[src/rtl/pipe_hazard_ctrl_pkg.sv]
// pipe_hazard_ctrl_pkg: shared register-address width and hazard FSM state encodings
package pipe_hazard_ctrl_pkg;
  localparam int ASIZE = 5;
  typedef enum logic {PHC_RUN = 1'b0, PHC_MEM_WAIT = 1'b1} phc_state_t;
endpackage

[src/rtl/pipe_hazard_ctrl_lu_detect.sv]
// lu_detect: combinational load-use compare between the load in EXE and the ID operands
module lu_detect
  import pipe_hazard_ctrl_pkg::*;
(
  input  logic [ASIZE-1:0] id_rs,
  input  logic [ASIZE-1:0] id_rt,
  input  logic             id_uses_rt,
  input  logic             ex_memtoReg,
  input  logic [ASIZE-1:0] ex_waddr,
  output logic             lu
);
  assign lu = ex_memtoReg && ex_waddr != '0 && (ex_waddr == id_rs || (id_uses_rt && ex_waddr == id_rt));
endmodule

[src/rtl/pipe_hazard_ctrl.sv]
// pipe_hazard_ctrl: stall/flush sequencer with dmem wait timeout; PIPE_PERF_CNT_EN adds stall/flush counters
module pipe_hazard_ctrl
  import pipe_hazard_ctrl_pkg::*;
#(
  parameter int MEM_TIMEOUT = 16
`ifdef PIPE_PERF_CNT_EN
  , parameter int CNT_W = 16
`endif
) (
  input  logic             clk,
  input  logic             rst,
  input  logic [ASIZE-1:0] id_rs,
  input  logic [ASIZE-1:0] id_rt,
  input  logic             id_uses_rt,
  input  logic             ex_memtoReg,
  input  logic [ASIZE-1:0] ex_waddr,
  input  logic             branch_taken,
  input  logic             dmem_req,
  input  logic             dmem_ready,
  output logic             pc_en,
  output logic             ifid_en,
  output logic             ifid_flush,
  output logic             idex_flush,
  output logic             exmem_en,
  output logic             memwb_bubble,
`ifdef PIPE_PERF_CNT_EN
  output logic             mem_err,
  output logic [CNT_W-1:0] stall_cnt,
  output logic [CNT_W-1:0] flush_cnt
`else
  output logic             mem_err
`endif
);
  localparam int TW = $clog2(MEM_TIMEOUT + 1);
  phc_state_t state, state_nx;
  logic [TW-1:0] cnt, cnt_nx;
  logic err, lu, timeout, stall;
  lu_detect u_lu (
    .id_rs(id_rs), .id_rt(id_rt), .id_uses_rt(id_uses_rt),
    .ex_memtoReg(ex_memtoReg), .ex_waddr(ex_waddr), .lu(lu)
  );
  assign timeout = state == PHC_MEM_WAIT && !dmem_ready && cnt == TW'(MEM_TIMEOUT);
  assign stall = !rst && (state == PHC_RUN ? dmem_req && !dmem_ready : !dmem_ready && !timeout);
  // a timeout releases the pipe like a ready, but the lost access must not write back
  assign pc_en = !rst && !stall && (branch_taken || !lu);
  assign ifid_en = pc_en;
  assign exmem_en = !rst && !stall;
  assign ifid_flush = rst || (!stall && branch_taken);
  assign idex_flush = rst || (!stall && (branch_taken || lu));
  assign memwb_bubble = rst || stall || timeout;
  assign mem_err = err && !rst;
  always_comb begin
    state_nx = state == PHC_RUN ? (dmem_req && !dmem_ready ? PHC_MEM_WAIT : PHC_RUN)
                                : (dmem_ready || timeout ? PHC_RUN : PHC_MEM_WAIT);
    cnt_nx = state_nx == PHC_RUN ? '0 : state == PHC_RUN ? TW'(1) : cnt + TW'(cnt != TW'(MEM_TIMEOUT));
  end
  always_ff @(posedge clk) begin
    if (rst) begin
      state <= PHC_RUN;
      cnt <= '0;
      err <= 1'b0;
    end else begin
      state <= state_nx;
      cnt <= cnt_nx;
      err <= err || timeout;
    end
  end
`ifdef PIPE_PERF_CNT_EN
  always_ff @(posedge clk) begin
    if (rst) begin
      stall_cnt <= '0;
      flush_cnt <= '0;
    end else begin
      if (!pc_en && !(&stall_cnt)) stall_cnt <= stall_cnt + 1'b1;
      if (!stall && branch_taken && !(&flush_cnt)) flush_cnt <= flush_cnt + 1'b1;
    end
  end
`endif
endmodule

[config.mk]
export PLATFORM = asap7
export DESIGN_NAME = pipe_hazard_ctrl
export DESIGN_NICKNAME = d
export VERILOG_FILES = /design/src/rtl/pipe_hazard_ctrl_pkg.sv /design/src/rtl/pipe_hazard_ctrl_lu_detect.sv /design/src/rtl/pipe_hazard_ctrl.sv
export SDC_FILE = /design/constraint.sdc
export NUM_CORES = 1
export LEC_CHECK = 0
export BUFFER_PORTS_ARGS = -buffer_cell BUFx4_ASAP7_75t_R
export CAP_MARGIN = 10
export CORE_AREA = 2.5 2.5 6.7 7.8
export CORNER = WC
export CTS_CLUSTER_DIAMETER = 8
export DETAILED_ROUTE_END_ITERATION = 10
export DIE_AREA = 0 0 9.2 10.3
export GPL_TIMING_DRIVEN = 0
export PLACE_DENSITY = 0.73
export SLEW_MARGIN = 20
export SYNTH_ARGS = -nofsm -noshare
export SYNTH_HDL_FRONTEND = slang
export SYNTH_HIERARCHICAL = 1
export SYNTH_MINIMUM_KEEP_SIZE = 0
export SYNTH_SLANG_ARGS = --single-unit
export TNS_END_PERCENT = 10
[constraint.sdc]
# times in ps, capacitances in fF
create_clock -name clk -period 290 [get_ports clk]
set_input_delay 0 -clock clk [delete_from_list [all_inputs] [get_ports clk]]
set_output_delay 0 -clock clk [all_outputs]
set_load 10 [all_outputs]
======== Word-level counts from Yosys, hierarchy flattened ========
Cells that the tools add are included.
operators by class
  reduce and logical (&&, ||, !) cells .... 30
  add/sub/neg operators ................... 1
  eq/ne operators ......................... 4
  bitwise gates (word level) .............. 2
  mux-type cells .......................... 5
operator list
  cell                number
  $logic_and 1x1->1   13
  $eq 5x5->1          2
  $logic_or 1x1->1    9
  $add 5x1->5         1
  $eq 5x5->1 const B  1
  $logic_not 1->1     5
  $mux 1              5
  $ne 5x5->1 const B  1
  $reduce_bool 5->1   1
  $reduce_or 3->1     1
  $not 1->1           2
  $reduce_or 2->1     1
word-level totals
  flip-flop bits (word level) ............. 7
  bits of input ports ..................... 22

======== Longest topological paths before layout ========
Gate-level depths: netlist of the first run.
  depth in word-level cells ............... 10
  gate-level depth with buffers ........... 9

======== Modules after synthesis ========
Netlist of the first run, hierarchy kept.
by module, submodules not included
  module            instances  cells each  area each (um^2)
  pipe_hazard_ctrl  1          48          6.255
  lu_detect         1          16          2.362

======== Worst setup path after synthesis of the first run ========
Ideal clock, no wire load.
  kind .................................... reg-to-output
  from .................................... register cnt[1]
  to ...................................... output pc_en
  stages on the path, launching flop included .. 5
  path slack .............................. -66.3 ps
  path buffers ............................ 1
  required time ........................... 290.0 ps
  arrival ................................. 356.3 ps
  cell sequence ........................... DFFHQNx1 > AND3x1 > AND4x1 > OA21x2 > BUFx2
on the way
  cells in the longest elaborated chain, start to end .. 9
RTL lines
  item                             line                    text
  start: declaration               pipe_hazard_ctrl.sv:36  logic [TW-1:0] cnt, cnt_nx;
  start signal: assignment         pipe_hazard_ctrl.sv:64  cnt <= cnt_nx;
  $eq 5x5->1                       pipe_hazard_ctrl.sv:42  assign timeout = state == PHC_MEM_WAIT && !dmem_ready && cnt == TW'(MEM_TIMEOUT);
  $logic_and 1x1->1                pipe_hazard_ctrl.sv:42
  $logic_not 1->1                  pipe_hazard_ctrl.sv:43  assign stall = !rst && (state == PHC_RUN ? dmem_req && !dmem_ready : !dmem_ready && !timeout);
  $logic_and 1x1->1                pipe_hazard_ctrl.sv:43
  $mux 1                           pipe_hazard_ctrl.sv:43
  $logic_and 1x1->1                pipe_hazard_ctrl.sv:43
  $logic_not 1->1                  pipe_hazard_ctrl.sv:45  assign pc_en = !rst && !stall && (branch_taken || !lu);
  $logic_and 1x1->1 (2 in series)  pipe_hazard_ctrl.sv:45
  end: declaration                 pipe_hazard_ctrl.sv:20  output logic pc_en,
No other way between the ends.

======== Worst setup path in the final report of the first run ========
  from .................................... register cnt[2]
  to ...................................... output ifid_en
on the way
  cells in the longest elaborated chain, start to end .. 9
RTL lines
  item                             line                    text
  $eq 5x5->1                       pipe_hazard_ctrl.sv:42
  $logic_and 1x1->1                pipe_hazard_ctrl.sv:42
  $logic_not 1->1                  pipe_hazard_ctrl.sv:43
  $logic_and 1x1->1                pipe_hazard_ctrl.sv:43
  $mux 1                           pipe_hazard_ctrl.sv:43
  $logic_and 1x1->1                pipe_hazard_ctrl.sv:43
  $logic_not 1->1                  pipe_hazard_ctrl.sv:45
  $logic_and 1x1->1 (2 in series)  pipe_hazard_ctrl.sv:45
  end: declaration                 pipe_hazard_ctrl.sv:21  output logic ifid_en,
No other way between the ends.

==> impl_metrics.yaml, run 1 <==
cells_and_area:
  utilization_pct: 69.12
  area_growth_pct: 62.09
  final_cell_mix: "BUFx4, BUFx2, XNOR2x2, DFFHQNx1, INVx1"
  n_antenna_cell: 0
  final_common_cell: "BUFx4"
  fillCellCount: 99
  nNetsFinal: 129
  drive_above_1_share_pct: 64.15
routing:
  drtIter0Drc: 10
  avgViaCountPerCell: 4.930
  vias: 700
  wl_um: 210
  drc: 0
  wl_per_cell_um: 1.479
  antenna_left: 0
  first_pass_iters: 2
yosys:
  synth_nets: 86
  yosysSeqAreaShare_pct: 23.69
  synthCells: 64
  avgSynthCellArea_um2: 0.1346
  yosysTopAreaCell: "DFFHQNx1"
  synth-seq-cells: 7
  yosys.area.top_type_share_pct: 23.69
  synth_area_um2: 8.617
  yosys_warnings: 33
  synth_area_leaders: "DFFHQNx1, XNOR2x2, XNOR2x1, BUFx6f, OA21x2"
  yosys.cell_types.count: 23
worst_setup_path:
  r2r_start: "cnt[1]"
  r2r-end: "cnt[4]"
  cp.required_ps: 290
  critical_path_arrival_ps: 339
  crit_fanout: 3
  worst_r2r_path_depth: 5
  rrSetupSlack_ps: -14
  crit_path_start_kind: "register"
  path_class: "reg -> out"
  critPathCaptureType: "output pin"
sta:
  drv_slew: 0
  setup-tns-final_ps: -240.6
  rsz0062_at_grt: "yes"
  setup_viol: 7
  hold_viol: 0
  fmax_ghz: 2.953
  slew_headroom_pct: 79.01
  worst_slack_ps: -48.64
  layout_min_cycle_time_ps: 338.6
  fin_skew_ps: 2.840
  worst_slew_pin_slew_ps: 67.16
  post-route-period-util_pct: 116.8
power_and_ir_drop:
  comb_power_share_pct: 42.7
  switching_power_mw: 0.02111
  seq_power_share_pct: 32.0
  leakagePower_nw: 182.7
  p_int_mw: 0.05149
  swShare_pct: 29.00
  cellPowerDensity_mw_per_mm2: 5211
  clockPowerShare_pct: 25.3
  p_total_mw: 0.07279
  ir_worst_vdd_mv: 2.731
placed_design:
  routabilityCongestion: 0.4785
  io_buffer_count: 27
  dp_slack_ps: -105.1
  dpl.hpwl_um: 185.9
clock_tree:
  cts_root_buf: "BUFx2"
  cts_buffers: 3
  cts_sinks: 7
  clkTransAtPathRegs_ps: 22
  clock_latency_ps: 54
  cts_tree: "built"
  htreeDepth: 1
  clock_path_buffers: 2
floorplanning:
  die_h_um: 10.30
  io_pins: 29
  coreArea_um2: 20.21
  start_util_pct: 42.64
  die_x_um: 9.200
  die-area_um2: 94.76
  fp-row-count: 18
min_path:
  holdPathEnd: "cnt[0]"
  worstHoldStart: "rst"
  min_path_type: "in -> reg"
  hold_path_depth: 4
global_route:
  grt.total_usage_pct: 2.712
  grt_pass1_vias: 687
  grt_overflow: 0
  use_m2_pct: 4.788
  gr-usage-m3_pct: 4.467
  grt_pass1_wl_um: 330
  m4_usage_pct: 2.603
  grt_start_max_net_pins: 9
  grt-busiest-layer: "M2"
outcome:
  outcome: "finished, violations left"
  failed_checks: "setup timing"
job:
  maxCapViolations: 0
-- critical path: stages (launching register included) --
cell and delay (ps):
DFFHQNx1 81, AND3x1 49, AND4x2 60, OA21x2 40, BUFx4 53
-- how the worst max path moves through the flow --
stage | startpoint | endpoint | slack [ps]
2_1_floorplan | cnt[0] | pc_en | -44
3_3_place_gp | ex_waddr[2] | idex_flush | -106
3_5_place_dp | ex_waddr[2] | idex_flush | -105
4_1_cts | state | idex_flush | -55
5_1_grt | cnt[2] | pc_en | -60
6_report | cnt[2] | ifid_en | -49
-- cells in the mapped netlist --
cell type	n
OR4x1	2
XNOR2x1	4
OA31x2	1
AO221x2	1
NOR2x1	2
OA21x2	4
OAI21x1	2
INVx1	7
AND3x1	4
BUFx6f	3
AO21x1	2
NOR3x1	2
DFFHQNx1	7
OR5x2	1
AND5x1	1
AND4x1	2
BUFx2	1
AND3x4	1
NAND2x1	2
XNOR2x2	8
OR3x1	4
OA211x2	2
OR4x2	1
-- state kept, by name (all words and copies together), names as in the netlist --
signal / cells
state: 1
err: 1
cnt: 5
-- routing by layer --
| metal | wire [µm] | share of wire, % |
|---|---|---|
| M5 | 15 | 7.1 |
| M7 | 0 | 0 |
| M6 | 0 | 0 |
| M4 | 39 | 19 |
| M3 | 83 | 40 |
| M2 | 71 | 34 |
-- per-stage QoR --
stage | cells | cell area, µm² | hold slack, ps
floorplan | 64 | 8.690 | 16.69
detailed placement | 127 | 12.50 | 22.41
global route | 142 | 13.97 | 9.596
finish | 142 | 13.97 | 9.268
global placement | 127 | 12.50 | 22.38
CTS | 139 | 13.63 | 7.989
-- layout make-up --
type	count	area [µm²]	share of cell area, %
multi-input combinational	46	5.788	41.44
timing repair buffer	40	4.184	29.96
sequential	7	2.041	14.61
tap	36	1.050	7.516
inverter	7	0.3208	2.296
clock buffer	4	0.2916	2.088
buffer	2	0.2916	2.088
-- power groups by stage --
stage	sequential [mW]	combinational (mW)	clock (mW)
after floorplan	0.0242	0.0174	0
after global placement	0.0242	0.0277	0
after detailed placement	0.0242	0.0278	0
after CTS	0.0233	0.0308	0.0187
after global routing	0.0233	0.0322	0.0198
final	0.0233	0.0311	0.0184
-- repair_timing --
action | in CTS | in global routing
endpoints found under the hold margin | 3 | 0
endpoints found under the setup margin | 6 | 6
pin swaps | 7 | 6
setup buffers | 7 | 3
hold buffers | 3 | 0
gates resized for setup | 15 | 1
-- kinds of logic (layout without fill, tap and decap cells) --
| kind of cell | count (synthesis) | count (layout) | share of synthesized area [%] |
|---|---|---|---|
| simple gates | 22 | 22 | 27.24 |
| compound gates | 12 | 12 | 16.58 |
| flops | 7 | 7 | 23.69 |
| xor+xnor | 12 | 12 | 23.01 |
| buf+inv | 11 | 53 | 9.475 |
(Power assumes the default switching activity.)
==> run 2: changes to the inputs <==
CORE_AREA = 2.5 2.5 7.1 7.3   (was 2.5 2.5 6.7 7.8)
DIE_AREA = 0 0 9.6 9.8   (was 0 0 9.2 10.3)
PLACE_DENSITY = 0.74   (was 0.73)
==> run 2 against run 1 <==
  * The run still ends with setup timing unresolved
  * Hold slack lost 1.5 ps
  * Clock skew grew 0.16 ps
  * Cell count is the same
  * Register-to-register slack gained 2 ps
  * Flip-flop and latch count is the same
  * Critical path depth grew 1
  * Clock power grew 4%
  * Cell area grew 1.1%
==> impl_metrics.yaml, run 2 (synthesis gave the netlist of run 1 again) <==
clock_tree:
  clock_path_buffers: 2
  clkTransAtPathRegs_ps: 23
  cts_root_buf: "BUFx2"
  cts_sinks: 7
  htreeDepth: 1
  cts_tree: "built"
  cts_buffers: 3
  clock_latency_ps: 55
floorplanning:
  die_x_um: 9.600
  start_util_pct: 41.39
  fp-row-count: 17
  die_h_um: 9.800
  coreArea_um2: 20.82
  die-area_um2: 94.08
  io_pins: 29
sta:
  drv_slew: 0
  fin_skew_ps: 2.995
  layout_min_cycle_time_ps: 339.0
  hold_viol: 0
  setup_viol: 8
  rsz0062_at_grt: "yes"
  worst_slew_pin_slew_ps: 66.95
  slew_headroom_pct: 79.08
  post-route-period-util_pct: 116.9
  fmax_ghz: 2.950
  whs_ps: 7.761
  setup-tns-final_ps: -248.2
  worst_slack_ps: -48.96
worst_setup_path:
  path_class: "reg -> out"
  worstPathCellList: "AND3x1 -> AND4x2 -> OA21x2 -> BUFx6f -> BUFx12f"
  slowest_delay_ps: 82
  critical_path_arrival_ps: 339
  crit_path_start_kind: "register"
  crit_fanout: 3
  critPathCaptureType: "output pin"
  cp.required_ps: 290
  cp_slowest_cell: "DFFHQNx1"
routing:
  antenna_left: 0
  wl_um: 217
  first_pass_iters: 4
  vias: 755
  drc: 0
  wl_per_cell_um: 1.528
  drtIter0Drc: 15
  avgViaCountPerCell: 5.317
placed_design:
  dpl-instance-area_um2: 12.44
  routabilityCongestion: 0.4523
  dp_slack_ps: -106.3
  io_buffer_count: 27
  dpl.hpwl_um: 182.6
power_and_ir_drop:
  p_total_mw: 0.07407
  comb_power_share_pct: 42.9
  p_int_mw: 0.05186
  swShare_pct: 29.73
  cellPowerDensity_mw_per_mm2: 5243
  clockPowerShare_pct: 25.8
  seq_power_share_pct: 31.4
  switching_power_mw: 0.02202
  ir_worst_vdd_mv: 2.085
  leakagePower_nw: 189.1
cells_and_area:
  area_growth_pct: 63.95
  final_common_cell: "BUFx4"
  top_regs: "cnt x5, err x1, state x1"
  drive_above_1_share_pct: 65.74
  fillCellCount: 120
  largest_reg_flops: 5
  final_cell_mix: "BUFx4, BUFx2, XNOR2x2, DFFHQNx1"
  nNetsFinal: 131
  n_antenna_cell: 0
  stdcell_area_um2: 14.13
  regMostFlops: "cnt"
global_route:
  grt_pass1_wl_um: 339
  grt_start_max_net_pins: 9
  grt.total_usage_pct: 2.916
  grt_pass1_vias: 739
  grt_overflow: 0
outcome:
  outcome: "finished, violations left"
  failed_checks: "setup timing"
job:
  maxCapViolations: 0
min_path:
  min_path_type: "in -> reg"
run 2: layout make-up:
| type | count | area, µm² | area share [%] |
|---|---|---|---|
| timing repair buffer | 42 | 4.374 | 30.96 |
| inverter | 7 | 0.3499 | 2.477 |
| tap | 34 | 0.9914 | 7.018 |
| sequential | 7 | 2.041 | 14.45 |
| clock buffer | 4 | 0.2916 | 2.064 |
| multi-input combinational | 46 | 5.788 | 40.97 |
| buffer | 2 | 0.2916 | 2.064 |
run 2: power by group through the flow:
stage                     clock network (mW)  registers [mW]  logic, mW
final                                 0.0191          0.0232     0.0317
after global routing                  0.0203          0.0232     0.0328
after CTS                             0.0193          0.0232     0.0312
after detailed placement                   0          0.0242     0.0278
after global placement                     0          0.0242     0.0277
after floorplan                            0          0.0242     0.0174
run 2: timing repair:
item / in CTS / in global routing
resized for setup: 19 / 1
setup buffers: 8 / 4
endpoints found under the setup margin: 6 / 9
hold buffers: 3 / 0
hold endpoints to repair: 3 / 0
pin swaps: 8 / 6
run 2: metrics by stage:
| stage | cells | utilization [%] |
|---|---|---|
| finish | 142 | 67.86 |
| global route | 142 | 67.86 |
| CTS | 138 | 66.32 |
| detailed placement | 125 | 59.73 |
| global placement | 125 | 59.73 |
| floorplan | 64 | - |
run 2: metal layers:
layer | vias to the layer above | routed length, µm | track usage (%)
M7 | - | 0 | 0
M6 | 0 | 0 | 0
M5 | 0 | 37 | 3.417
M4 | 28 | 26 | 1.900
M3 | 50 | 80 | 4.171
M2 | 370 | 73 | 5.309
M1 | 307 | - | -
run 2: critical path, delay by kind of cell (launching register included):
kind            cells  cell delay, ps
simple gates        2             107
buf+inv             2              53
compound gates      1              41
flops               1              82
run 2: worst paths after layout:
check | start | end | slack [ps] | cells after the start
min | rst | cnt[0] | 8 | 4
min reg2reg | err | err | 103 | 2
max | cnt[0] | pc_en | -49 | 5
max reg2reg | cnt[1] | cnt[4] | -12 | 5
